--- src/rtl/compare_update_scheduler_if.sv ---
// compare_update_scheduler_if
//   Bundles the two requester handshakes (modulator stream, host bus) and the
//   compare-unit shadow-write port of the compare update scheduler.
//
//   Signals:
//     mod_valid/mod_ready/mod_data/mod_last   modulator beat handshake
//     host_valid/host_ready/host_address/host_data  host single-write handshake
//     cu_we/cu_address/cu_data                compare-unit shadow write
//
//   Modports:
//     master  requester / compare-unit side (drives requests, observes writes)
//     slave   the scheduler itself
interface compare_update_scheduler_if #(
  parameter int COUNTER_WIDTH = 16
);
  logic                     mod_valid;
  logic                     mod_ready;
  logic [COUNTER_WIDTH-1:0] mod_data;
  logic                     mod_last;

  logic                     host_valid;
  logic                     host_ready;
  logic [2:0]               host_address;
  logic [COUNTER_WIDTH-1:0] host_data;

  logic                     cu_we;
  logic [2:0]               cu_address;
  logic [COUNTER_WIDTH-1:0] cu_data;

  modport master (
    output mod_valid, mod_data, mod_last,
    output host_valid, host_address, host_data,
    input  mod_ready, host_ready,
    input  cu_we, cu_address, cu_data
  );

  modport slave (
    input  mod_valid, mod_data, mod_last,
    input  host_valid, host_address, host_data,
    output mod_ready, host_ready,
    output cu_we, cu_address, cu_data
  );
endinterface

--- src/rtl/compare_update_scheduler.sv ---
// compare_update_scheduler
//   Arbitrates compare-threshold updates from the modulator (6-beat sets) and
//   the host bus (single writes) onto the compare unit's shadow-write port,
//   and issues the period-aligned reload strobe once a complete set sits in
//   the shadow registers.
//
//   Ports:
//     clock            system clock
//     reset            synchronous, active-low
//     counter_stopped  carrier counter halted (no reloads, no pending sets)
//     period_event     one-cycle pulse at the carrier period boundary
//     flags_clear      clears the sticky overrun / protocol_error flags
//     bus              requester handshakes and compare-unit write port
//     reload_compare   one-cycle working-register reload strobe
//     set_pending      complete set in shadow, awaiting reload
//     overrun          sticky: a set completed while another was pending
//     protocol_error   sticky: mod_last position mismatch
module compare_update_scheduler #(
  parameter int COUNTER_WIDTH = 16
) (
  input  logic                         clock,
  input  logic                         reset,
  input  logic                         counter_stopped,
  input  logic                         period_event,
  input  logic                         flags_clear,
  compare_update_scheduler_if.slave    bus,
  output logic                         reload_compare,
  output logic                         set_pending,
  output logic                         overrun,
  output logic                         protocol_error
);

  typedef enum logic [0:0] {
    IDLE      = 1'b0,
    MOD_BURST = 1'b1
  } state_t;

  localparam logic [2:0] LAST_BEAT = 3'd5;

  state_t                   state_q, state_d;
  logic [2:0]               beat_q, beat_d;
  logic                     last_host_q, last_host_d;
  logic                     mod_ready_c, host_ready_c;
  logic                     mod_fire, host_fire;
  logic                     set_done, set_abort;
  logic                     set_done_q;
  logic                     cu_we_q;
  logic [2:0]               cu_address_q;
  logic [COUNTER_WIDTH-1:0] cu_data_q;

  // Ready depends only on state, the valids and the last winner. A modulator
  // set in progress owns the port; in IDLE a tie goes to whoever lost last.
  // Both readies are held low while reset is asserted.
  always_comb begin
    mod_ready_c  = 1'b0;
    host_ready_c = 1'b0;
    if (reset) begin
      case (state_q)
        IDLE: begin
          mod_ready_c  = bus.mod_valid && (!bus.host_valid || last_host_q);
          host_ready_c = bus.host_valid && !(bus.mod_valid && last_host_q);
        end
        MOD_BURST: begin
          mod_ready_c = 1'b1;
        end
        default: begin
          mod_ready_c  = 1'b0;
          host_ready_c = 1'b0;
        end
      endcase
    end
  end

  assign mod_fire  = bus.mod_valid && mod_ready_c;
  assign host_fire = bus.host_valid && host_ready_c;

  // Beat sequencing: a beat carrying mod_last before beat 5, or beat 5
  // without mod_last, aborts the set. Aborted beats are still written.
  always_comb begin
    state_d     = state_q;
    beat_d      = beat_q;
    last_host_d = last_host_q;
    set_done    = 1'b0;
    set_abort   = 1'b0;
    if (mod_fire) begin
      last_host_d = 1'b0;
      if (beat_q == LAST_BEAT) begin
        beat_d  = 3'd0;
        state_d = IDLE;
        if (bus.mod_last) begin
          set_done = 1'b1;
        end else begin
          set_abort = 1'b1;
        end
      end else if (bus.mod_last) begin
        beat_d    = 3'd0;
        state_d   = IDLE;
        set_abort = 1'b1;
      end else begin
        beat_d  = beat_q + 3'd1;
        state_d = MOD_BURST;
      end
    end else if (host_fire) begin
      last_host_d = 1'b1;
    end
  end

  // set_done is delayed one cycle so set_pending only rises once the final
  // shadow write has actually been presented to the compare unit.
  always_ff @(posedge clock) begin
    if (!reset) begin
      state_q        <= IDLE;
      beat_q         <= 3'd0;
      last_host_q    <= 1'b1;
      cu_we_q        <= 1'b0;
      cu_address_q   <= 3'd0;
      cu_data_q      <= '0;
      set_done_q     <= 1'b0;
      reload_compare <= 1'b0;
      set_pending    <= 1'b0;
      overrun        <= 1'b0;
      protocol_error <= 1'b0;
    end else begin
      state_q     <= state_d;
      beat_q      <= beat_d;
      last_host_q <= last_host_d;
      cu_we_q     <= mod_fire || host_fire;
      if (mod_fire) begin
        cu_address_q <= beat_q;
        cu_data_q    <= bus.mod_data;
      end else if (host_fire) begin
        cu_address_q <= bus.host_address;
        cu_data_q    <= bus.host_data;
      end
      set_done_q     <= set_done;
      reload_compare <= set_pending && period_event && !counter_stopped;

      // A period_event seen while set_pending is still low is ignored, so a
      // set completing in the same cycle waits for the next boundary.
      if (counter_stopped) begin
        set_pending <= 1'b0;
      end else if (set_pending && period_event) begin
        set_pending <= 1'b0;
      end else if (set_done_q) begin
        set_pending <= 1'b1;
      end

      // Error events take priority over a simultaneous flags_clear.
      if (set_done_q && set_pending && !counter_stopped) begin
        overrun <= 1'b1;
      end else if (flags_clear) begin
        overrun <= 1'b0;
      end

      if (set_abort) begin
        protocol_error <= 1'b1;
      end else if (flags_clear) begin
        protocol_error <= 1'b0;
      end
    end
  end

  assign bus.mod_ready  = mod_ready_c;
  assign bus.host_ready = host_ready_c;
  assign bus.cu_we      = cu_we_q;
  assign bus.cu_address = cu_address_q;
  assign bus.cu_data    = cu_data_q;

endmodule

--- src/flat_wrapper.sv ---
// flat-port wrapper written by rule: the top's interface ports become plain ports
module compare_update_scheduler_flat 
#(
  parameter int COUNTER_WIDTH = 16
)
  (clock, reset, counter_stopped, period_event, flags_clear, reload_compare, set_pending, overrun, protocol_error, bus_mod_valid, bus_mod_data, bus_mod_last, bus_host_valid, bus_host_address, bus_host_data, bus_mod_ready, bus_host_ready, bus_cu_we, bus_cu_address, bus_cu_data);
  compare_update_scheduler_if #(.COUNTER_WIDTH(COUNTER_WIDTH)) bus_i ();
  input  logic clock;
  input  logic reset;
  input  logic counter_stopped;
  input  logic period_event;
  input  logic flags_clear;
  output logic reload_compare;
  output logic set_pending;
  output logic overrun;
  output logic protocol_error;
  input wire logic [$bits(bus_i.mod_valid)-1:0] bus_mod_valid;
  input wire logic [$bits(bus_i.mod_data)-1:0] bus_mod_data;
  input wire logic [$bits(bus_i.mod_last)-1:0] bus_mod_last;
  input wire logic [$bits(bus_i.host_valid)-1:0] bus_host_valid;
  input wire logic [$bits(bus_i.host_address)-1:0] bus_host_address;
  input wire logic [$bits(bus_i.host_data)-1:0] bus_host_data;
  output wire logic [$bits(bus_i.mod_ready)-1:0] bus_mod_ready;
  output wire logic [$bits(bus_i.host_ready)-1:0] bus_host_ready;
  output wire logic [$bits(bus_i.cu_we)-1:0] bus_cu_we;
  output wire logic [$bits(bus_i.cu_address)-1:0] bus_cu_address;
  output wire logic [$bits(bus_i.cu_data)-1:0] bus_cu_data;
  assign bus_i.mod_valid = bus_mod_valid;
  assign bus_i.mod_data = bus_mod_data;
  assign bus_i.mod_last = bus_mod_last;
  assign bus_i.host_valid = bus_host_valid;
  assign bus_i.host_address = bus_host_address;
  assign bus_i.host_data = bus_host_data;
  assign bus_mod_ready = bus_i.mod_ready;
  assign bus_host_ready = bus_i.host_ready;
  assign bus_cu_we = bus_i.cu_we;
  assign bus_cu_address = bus_i.cu_address;
  assign bus_cu_data = bus_i.cu_data;
  compare_update_scheduler #(.COUNTER_WIDTH(COUNTER_WIDTH)) u_core (.clock(clock), .reset(reset), .counter_stopped(counter_stopped), .period_event(period_event), .flags_clear(flags_clear), .bus(bus_i), .reload_compare(reload_compare), .set_pending(set_pending), .overrun(overrun), .protocol_error(protocol_error));
endmodule
--- config.mk ---
export PLATFORM = ihp-sg13g2
export DESIGN_NAME = compare_update_scheduler_flat
export DESIGN_NICKNAME = d
export VERILOG_FILES = /design/src/rtl/compare_update_scheduler_if.sv /design/src/rtl/compare_update_scheduler.sv /design/src/flat_wrapper.sv
export SDC_FILE = /design/constraint.sdc
export NUM_CORES = 1
export LEC_CHECK = 0
export BUFFER_PORTS_ARGS = -buffer_cell sg13g2_buf_2
export CAP_MARGIN = 20
export CORE_UTILIZATION = 54
export CTS_BUF_LIST = sg13g2_buf_4 sg13g2_buf_8 sg13g2_buf_16
export DETAILED_ROUTE_END_ITERATION = 7
export PLACE_DENSITY = 0.87
export SYNTH_ARGS = -nofsm -noshare
export SYNTH_HDL_FRONTEND = slang
export SYNTH_SLANG_ARGS = --single-unit
--- constraint.sdc ---
create_clock -name clock -period 2.54 [get_ports clock]
set_input_delay 0 -clock clock [delete_from_list [all_inputs] [get_ports clock]]
set_output_delay 0 -clock clock [all_outputs]
set_load 0.1 [all_outputs]
==> flow_summary.json, run 1 <==
{
  "status": "finished, final reports clean",
  "std_cell_rows": 19,
  "wl_metal3_um": 3030,
  "syn_area_um2": 2920,
  "cellLeakagePower_nw": 99.7,
  "place_area_um2": 3600,
  "ys_ff_latch": 30,
  "final_core_util_pct": 81.1,
  "fin_ws_ns": 0.960,
  "yosys.area.top_type": "dfrbpq_1",
  "ys_seq_area_share_pct": 50.4,
  "layout-drive-gt1-share_pct": 32.5,
  "first_pass_iters": 4,
  "vias": 1661,
  "powerDensity_nw_per_um2": 280,
  "netlist_instances": 164,
  "fmax_mhz": 633,
  "fin_setup_tns_ns": 0,
  "grt_pass1_vias": 1690,
  "dr.first_iter.drc_count": 81,
  "yosys_warnings": 1,
  "gr-usage-metal4_pct": 0,
  "grt_use_metal2_pct": 25.2,
  "ys_top_cells_by_count": "dfrbpq_1 (30), o21ai_1 (25), nand2_1 (24)",
  "die_y_um": 109,
  "drv_fanout": 0,
  "wl_um": 7410,
  "grtUsagemetal3_pct": 12.4,
  "antennaDiodeCount": 0,
  "cap_violations": 0,
  "worstRegToRegCells": 7,
  "syn_to_final_growth_pct": 45.6,
  "power_w": 0.00119,
  "rsz0062_at_grt": "no",
  "yosys.area.top_type_share_pct": 50.4,
  "synthFlopType": "dfrbpq_1",
  "slew_violations": 0,
  "ys_types": 27,
  "synthTopCellsByArea": "dfrbpq_1 (50%), a21oi_2 (10%), o21ai_1 (7.8%)",
  "ir_drop_mv": 7.33,
  "dp_worst_setup_slack_ns": 1.40,
  "die_area_um2": 11800,
  "start_util_pct": 55.7,
  "cts_buffer_depth": 2,
  "wl_per_cell_um": 24.3,
  "clock_latency_ns": 0.22,
  "cts_buffers": 9,
  "synth.avg_cell_area_um2": 17.8,
  "skew_ns": 0.00459,
  "critPathKind": "flop to flop",
  "min_path_type": "input port to flop",
  "cp-end-kind": "flop",
  "cts_tree": "built",
  "dp_hpwl_um": 4920,
  "worstPathRequired_ns": 2.64,
  "cts_sinks": 30,
  "clk_pin_slew_ns": 0.04,
  "whs_path_depth": 4,
  "period_needed_ns": 1.58,
  "route.metal4.wl_um": 390,
  "die_x_um": 109,
  "io_buffers": 68,
  "hold_viol_final": 0,
  "grt_overflow": 0,
  "synth.most_common_cell": "dfrbpq_1",
  "grt.busiest_layer": "Metal2",
  "antenna_left": 0,
  "fin_area_um2": 4250,
  "max_slew_margin_pct": 89.7,
  "cp_max_fo": 8,
  "viasPerCell": 5.45,
  "antenna_found_initial": 0,
  "route.layer.metal2.wl_um": 3990,
  "nets": 348,
  "fin_crit_sh_pct": 62.2,
  "cts_root_buf": "buf_4",
  "grt_pass1_wl_um": 11600,
  "cts_htree_levels": 3,
  "taps": 0,
  "coreArea_um2": 5240,
  "grt_use_total_pct": 8.95,
  "crit_arrival_ns": 1.68,
  "io_pins": 69,
  "tightest_slew_ns": 0.257,
  "start_kind": "flop",
  "post_cts.repair.setup_buffers": 0,
  "gp_congestion": 0.561,
  "setup_violations": 0,
  "grt_max_degree": 9,
  "drc": 0
}
-- cells in the final DEF (no fill, tap or decap), drive strengths merged --
| cell type | instances |
|---|---|
| a21oi | 39 |
| o21ai | 25 |
| nor2b | 6 |
| nand3b | 1 |
| nand2 | 25 |
| dfrbpq | 30 |
| xnor2 | 1 |
| inv | 6 |
| a221oi | 1 |
| nor2 | 3 |
| nand2b | 2 |
| tiehi | 30 |
| and4 | 1 |
| and3 | 1 |
| a22oi | 1 |
| nor3 | 1 |
| and2 | 5 |
| nand3 | 2 |
| dlygate4sd3 | 31 |
| a21o | 3 |
| buf | 90 |
| mux2 | 1 |
-- worst max-delay path: stages, from the launching register on --
cell           delay (ns)
dfrbpq_1             0.20
nor2b_2              0.15
a21o_1               0.17
buf_1                0.19
buf_1                0.19
o21ai_1              0.09
a21oi_1              0.09
dlygate4sd3_1        0.38
-- final timing paths --
path | from | endpoint | slack [ns]
worst min-delay path | flags_clear | u_core.protocol_error$_SDFFE_PN0P_ | 0.003
worst max-delay path | u_core.state_q$_SDFFE_PN0P_ | u_core.bus.cu_data[0]$_SDFFE_PN0P_ | 0.96
worst min register to register | u_core.protocol_error$_SDFFE_PN0P_ | u_core.protocol_error$_SDFFE_PN0P_ | 0.30
worst max register to register | u_core.state_q$_SDFFE_PN0P_ | u_core.bus.cu_data[0]$_SDFFE_PN0P_ | 0.96
-- routing by layer --
layer   part of all wire, %  vias up
Metal2                   54      743
Metal4                  5.3        0
Metal5                    0        -
Metal1                    -      844
Metal3                   41       74
-- timing repair --
| item | in CTS | in global routing |
|---|---|---|
| gates resized for setup | 0 | 0 |
| hold buffers | 29 | 2 |
| hold endpoints to repair | 20 | 2 |
-- registers in the layout (all words and copies together) (netlist names) --
signal	cells
u_core.bus.cu_address	3
u_core.overrun	1
u_core.protocol_error	1
u_core.beat_q	3
u_core.set_pending	1
u_core.bus.cu_we	1
u_core.last_host_q	1
u_core.reload_compare	1
u_core.state_q	1
u_core.bus.cu_data	16
u_core.set_done_q	1
-- power by group --
| group | total [W] | internal [W] | switching (W) |
|---|---|---|---|
| clock | 0.000245 | 0.000132 | 0.000113 |
| combinational | 0.000260 | 0.0000867 | 0.000173 |
| sequential | 0.000686 | 0.000674 | 0.0000124 |
-- kinds of logic (layout without fill, tap and decap cells) --
kind of cell / Yosys count / count (layout) / synth area share (%)
AOI/OAI and AO/OA: 69 / 69 / 25.8
xor gates and xnor gates: 1 / 1 / 0.498
buffers and inverters: 15 / 127 / 8.89
DFF: 30 / 30 / 50.4
muxes: 1 / 1 / 0.622
other: 1 / 30 / 0.249
and+or+nand+nor: 47 / 47 / 13.6
-- through the flow --
step	hold slack (ns)	cells
final	0.00260	305
after floorplan	0.0986	193
after global placement	0.169	263
after CTS	0.00208	303
after detailed placement	0.171	263
after global routing	0.00348	305
-- cell type report --
class | count | area, um2
clock buffers | 9 | 131
clock inverters | 2 | 10.9
fillers | 200 | 991
inverters | 4 | 21.8
multi-input cells | 118 | 1180
flip-flops and latches | 30 | 1470
tie cells | 30 | 218
repair buffers | 112 | 1220
No activity file was read; power rests on OpenSTA's default activity.
==> run 2, diff against run 1 <==
--- a/config.mk
+++ b/config.mk
@@ -7,10 +7,10 @@
 export LEC_CHECK = 0
 export BUFFER_PORTS_ARGS = -buffer_cell sg13g2_buf_2
 export CAP_MARGIN = 20
-export CORE_UTILIZATION = 54
+export CORE_UTILIZATION = 50
 export CTS_BUF_LIST = sg13g2_buf_4 sg13g2_buf_8 sg13g2_buf_16
 export DETAILED_ROUTE_END_ITERATION = 7
-export PLACE_DENSITY = 0.87
+export PLACE_DENSITY = 0.81
 export SYNTH_ARGS = -nofsm -noshare
 export SYNTH_HDL_FRONTEND = slang
 export SYNTH_SLANG_ARGS = --single-unit
==> constraint.sdc (replaced) <==
create_clock -name clock -period 1.5 [get_ports clock]
set_input_delay 0 -clock clock [delete_from_list [all_inputs] [get_ports clock]]
set_output_delay 0 -clock clock [all_outputs]
set_load 0.1 [all_outputs]
==> run 2 against run 1 <==
Effect of this change: hold slack better by 0.011 ns; sequential power up 69%; first-iteration DRC count up 8.6%; non-clock buffer count up 8; clock power up 69%; sequential cell count unchanged; design area up 3.1%; die area up 5.4%; global-route usage down 0.67 points; register-to-register slack worse by 0.90 ns; via count down 2.6%; sequential share of layout area down 1.0 points.
==> flow_summary.json, run 2 (synthesis gave the netlist of run 1 again) <==
{
  "worstRegToRegCells": 6,
  "grt_pass1_wl_um": 11000,
  "fillers": 230,
  "cts_root_buf": "buf_4",
  "std_cell_rows": 19,
  "taps": 0,
  "period_needed_ns": 1.44,
  "status": "finished, final reports clean",
  "critPathKind": "flop to flop",
  "coreArea_um2": 5450,
  "die_x_um": 111,
  "io_buffers": 68,
  "drc": 0,
  "tightest_slew_ns": 0.276,
  "grt_max_degree": 9,
  "cts_sinks": 30,
  "fin_crit_sh_pct": 96.0,
  "first_pass_iters": 4,
  "max_slew_margin_pct": 89.0,
  "power_w": 0.00203,
  "fin_setup_tns_ns": 0,
  "gp_congestion": 0.583,
  "hold_viol_final": 0,
  "largest_reg_flops": 16,
  "dp_cells": 264,
  "cts_buffers": 9,
  "nets": 356,
  "final_core_util_pct": 80.4,
  "slew_violations": 0,
  "layout-drive-gt1-share_pct": 33.5,
  "antenna_found_initial": 0,
  "antennaDiodeCount": 0,
  "min_path_type": "input port to flop",
  "cts_tree": "built",
  "clk_pin_slew_ns": 0.04,
  "dp_hpwl_um": 5130,
  "clock_latency_ns": 0.22,
  "dr.first_iter.drc_count": 88,
  "wl_per_cell_um": 22.8,
  "viasPerCell": 5.17,
  "powerDensity_nw_per_um2": 463,
  "gr-usage-metal4_pct": 0,
  "fin_ws_ns": 0.0607,
  "setup_violations": 0,
  "cts_htree_levels": 3,
  "die_area_um2": 12400,
  "antenna_left": 0,
  "grt_use_metal2_pct": 21.8,
  "rsz0062_at_grt": "yes",
  "whs_path_depth": 3,
  "die_y_um": 111,
  "ir_drop_mv": 3.25,
  "grt_overflow": 0,
  "vias": 1617,
  "syn_to_final_growth_pct": 50.2,
  "drv_fanout": 0,
  "grtUsagemetal3_pct": 12.5,
  "start_kind": "flop",
  "dp_worst_setup_slack_ns": 0.415,
  "cap_violations": 0,
  "cp_max_fo": 8,
  "final_cell_mix": "buf_2 (72), dlygate4sd3_1 (38), dfrbpq_1 (30), tiehi (30), o21ai_1 (25)",
  "fin_cells": 313,
  "post_cts.repair.setup_buffers": 0,
  "cellLeakagePower_nw": 102,
  "cts_buffer_depth": 2,
  "skew_ns": 0.00528,
  "grt.busiest_layer": "Metal2",
  "grt_use_total_pct": 8.28,
  "cp-end-kind": "flop",
  "fmax_mhz": 695,
  "grt_pass1_vias": 1648,
  "io_pins": 69,
  "start_util_pct": 53.6,
  "wl_um": 7140,
  "multiInputGateArea_um2": 1180,
  "seqCellArea_um2": 1470,
  "crit_arrival_ns": 1.54,
  "worstPathRequired_ns": 1.60,
  "layout_commonest_cell": "buf_2"
}
==> run 2: cell count changes in the layout (fill, tap and decap cells not counted) <==
| cell | change |
|---|---|
| a21o_1 | -1 |
| a21o_2 | +1 |
| and2_1 | -1 |
| and2_2 | +1 |
| buf_1 | -3 |
| buf_2 | +4 |
| dlygate4sd3_1 | +7 |
==> run 2: path summary, 6_finish.rpt <==
check | from | end | slack, ns
setup reg to reg | u_core.state_q$_SDFFE_PN0P_ | u_core.bus.cu_data[7]$_SDFFE_PN0P_ | 0.06
setup / recovery | u_core.state_q$_SDFFE_PN0P_ | u_core.bus.cu_data[7]$_SDFFE_PN0P_ | 0.06
hold reg to reg | u_core.protocol_error$_SDFFE_PN0P_ | u_core.protocol_error$_SDFFE_PN0P_ | 0.29
hold / removal | bus_mod_data[8] | u_core.bus.cu_data[8]$_SDFFE_PN0P_ | 0.01
==> run 2: area by class of cell <==
cell class / instances / area share, %
Multi-Input combinational cell: 118 / 27.0
Timing Repair Buffer: 120 / 30.7
Clock inverter: 2 / 0.248
Inverter: 4 / 0.497
Tie cell: 30 / 4.97
Sequential cell: 30 / 33.5
Clock buffer: 9 / 2.98
==> run 2: what timing repair did <==
item | CTS | global route
hold buffers | 34 | 4
setup endpoints to repair | 0 | 10
resized for setup | 0 | 6
endpoints found under the hold margin | 23 | 4
==> run 2: through the flow <==
stage | hold WS [ns] | area, um2
floorplan | 0.0986 | 3130
global placement | 0.167 | 3610
finish | 0.0139 | 4380
CTS | 0.00130 | 4310
detailed placement | 0.172 | 3610
global route | 0.0000321 | 4380
==> run 2: power breakdown <==
group          switching (W)  internal, W
clock               0.000192     0.000223
sequential         0.0000205      0.00114
combinational       0.000292     0.000161
total               0.000504      0.00152
==> run 2: layer usage <==
layer,up-vias,wire length [um]
Metal5,-,0
Metal4,0,188
Metal3,31,3160
Metal2,729,3790
Metal1,857,-
==> run 2: worst max-delay path, cell delays in order, from the launching register on <==
cell	delay (ns)
dfrbpq_1	0.20
nor2b_2	0.15
nand2_2	0.16
buf_1	0.25
a21oi_2	0.12
a21oi_2	0.07
dlygate4sd3_1	0.38
==> run 3, diff against run 2 <==
--- a/config.mk
+++ b/config.mk
@@ -7,10 +7,10 @@
 export LEC_CHECK = 0
 export BUFFER_PORTS_ARGS = -buffer_cell sg13g2_buf_2
 export CAP_MARGIN = 20
-export CORE_UTILIZATION = 50
+export CORE_UTILIZATION = 44
 export CTS_BUF_LIST = sg13g2_buf_4 sg13g2_buf_8 sg13g2_buf_16
 export DETAILED_ROUTE_END_ITERATION = 7
-export PLACE_DENSITY = 0.81
+export PLACE_DENSITY = 0.73
 export SYNTH_ARGS = -nofsm -noshare
 export SYNTH_HDL_FRONTEND = slang
 export SYNTH_SLANG_ARGS = --single-unit
==> run 3 against run 2 <==
Effect of this change: register-to-register slack gained 0.04 ns; sequential power barely moved; non-clock buffer count unchanged; wire length down 4.7%; sequential cell count unchanged; critical endpoint is now u_core.bus.cu_data[3]$_SDFFE_PN0P_.
==> flow_summary.json, run 3 (synthesis gave the netlist of run 1 again) <==
{
  "rsz0062_at_grt": "no",
  "route.metal4.wl_um": 49,
  "grt_pass1_vias": 1698,
  "setup_violations": 0,
  "p_switching_w": 0.000497,
  "grt_max_degree": 9,
  "status": "finished, final reports clean",
  "dp_cells": 265,
  "viasPerCell": 4.95,
  "grt_overflow": 0,
  "io_pins": 69,
  "cts_root_buf": "buf_4",
  "antenna_found_initial": 0,
  "layout_commonest_cell": "buf_2",
  "clkPwrFrac_pct": 20.5,
  "fin_setup_tns_ns": 0,
  "whs_path_depth": 3,
  "post_cts.repair.setup_buffers": 0,
  "cellLeakagePower_nw": 164,
  "antennaDiodeCount": 0,
  "min_path_type": "input port to flop",
  "skew_ns": 0.00523,
  "die_area_um2": 13600,
  "start_util_pct": 45.3,
  "drv_fanout": 0,
  "worstRegToRegCells": 6,
  "syn_to_final_growth_pct": 49.8,
  "gp_congestion": 0.528,
  "dp_hpwl_um": 5010,
  "start_kind": "flop",
  "wl_metal3_um": 2890,
  "internal_power_w": 0.00152,
  "wl_um": 6800,
  "period_needed_ns": 1.39,
  "grt_use_total_pct": 7.09,
  "tightest_slew_ns": 0.219,
  "cts_buffer_depth": 2,
  "nets": 356,
  "p_comb_share_pct": 22.1,
  "seqPwrFrac_pct": 57.4,
  "critPathKind": "flop to flop",
  "cap_violations": 0,
  "wl_per_cell_um": 21.7,
  "clock_latency_ns": 0.22,
  "io_buffers": 68,
  "coreArea_um2": 6440,
  "cp-end-kind": "flop",
  "drc": 0,
  "slew_violations": 0,
  "clk_pin_slew_ns": 0.04,
  "powerDensity_nw_per_um2": 462,
  "largest_reg_flops": 16,
  "worstPathRequired_ns": 1.59,
  "die_y_um": 116,
  "max_slew_margin_pct": 91.3,
  "layout-drive-gt1-share_pct": 32.9,
  "cts_buffers": 9,
  "die_x_um": 116,
  "p_sw_share_pct": 24.6,
  "first_pass_iters": 4,
  "std_cell_rows": 21,
  "taps": 0,
  "vias": 1549,
  "fin_cells": 313,
  "fin_crit_sh_pct": 93.0,
  "route.layer.metal2.wl_um": 3860,
  "hold_viol_final": 0,
  "cts_sinks": 30,
  "grt_pass1_wl_um": 10600,
  "final_cell_mix": "buf_2 (72), dlygate4sd3_1 (37), dfrbpq_1 (30), tiehi (30), o21ai_1 (25)",
  "fmax_mhz": 717,
  "dr.first_iter.drc_count": 38,
  "ir_drop_mv": 4.26,
  "cp_max_fo": 8,
  "cts_tree": "built",
  "antenna_left": 0,
  "crit_arrival_ns": 1.49,
  "cts_htree_levels": 3
}
[run 3: cell type report]
cell class | instances | area [um2]
flip-flops and latches | 30 | 1470
clock inverters | 2 | 10.9
clock buffers | 9 | 131
inverters | 4 | 21.8
fillers | 317 | 2070
multi-input cells | 118 | 1180
tie cells | 30 | 218
repair buffers | 120 | 1340
[run 3: repair_timing]
item	4_1_cts	5_1_grt
setup endpoints to repair	0	8
hold endpoints to repair	23	2
gates resized for setup	0	3
hold buffers	35	2
[run 3: path summary, 6_finish.rpt]
| kind | startpoint | endpoint | slack [ns] |
|---|---|---|---|
| max | u_core.state_q$_SDFFE_PN0P_ | u_core.bus.cu_data[3]$_SDFFE_PN0P_ | 0.11 |
| min | bus_mod_data[8] | u_core.bus.cu_data[8]$_SDFFE_PN0P_ | 0.02 |
| max reg2reg | u_core.state_q$_SDFFE_PN0P_ | u_core.bus.cu_data[3]$_SDFFE_PN0P_ | 0.11 |
| min reg2reg | u_core.protocol_error$_SDFFE_PN0P_ | u_core.protocol_error$_SDFFE_PN0P_ | 0.29 |
[run 3: power groups by stage]
stage / Combinational [W] / Sequential (W) / Clock [W]
4_1_cts: 0.000439 / 0.00116 / 0.000425
6_report: 0.000447 / 0.00116 / 0.000413
3_5_place_dp: 0.000375 / 0.00117 / 0
5_1_grt: 0.000474 / 0.00116 / 0.000459
3_3_place_gp: 0.000373 / 0.00117 / 0
2_1_floorplan: 0.000145 / 0.00132 / 0
[run 3: worst max-delay path, stage by stage, from the launching register on]
cell and delay (ns):
dfrbpq_1 0.20, nor2b_2 0.15, nand2_2 0.19, buf_1 0.16, a21oi_1 0.11, a21oi_1 0.08, dlygate4sd3_1 0.39
[run 3: layer usage]
metal / global-route usage [%] / part of all wire [%] / vias to the layer above
Metal1: - / - / 859
Metal2: 18.4 / 57 / 678
Metal3: 10.9 / 42 / 12
Metal4: 0 / 0.72 / 0
Metal5: 0 / 0 / -
[run 3: through the flow]
step	util, %	hold WS (ns)	cell area (um2)	total power [W]	worst slack (ns)
after floorplan	-	0.0986	3130	0.00147	0.554
after global placement	56.2	0.167	3620	0.00154	0.476
after detailed placement	56.2	0.172	3620	0.00155	0.442
after CTS	67.3	0.000770	4330	0.00202	0.0792
after global routing	67.9	0.00139	4370	0.00210	0.0189
final	67.9	0.0159	4370	0.00202	0.105
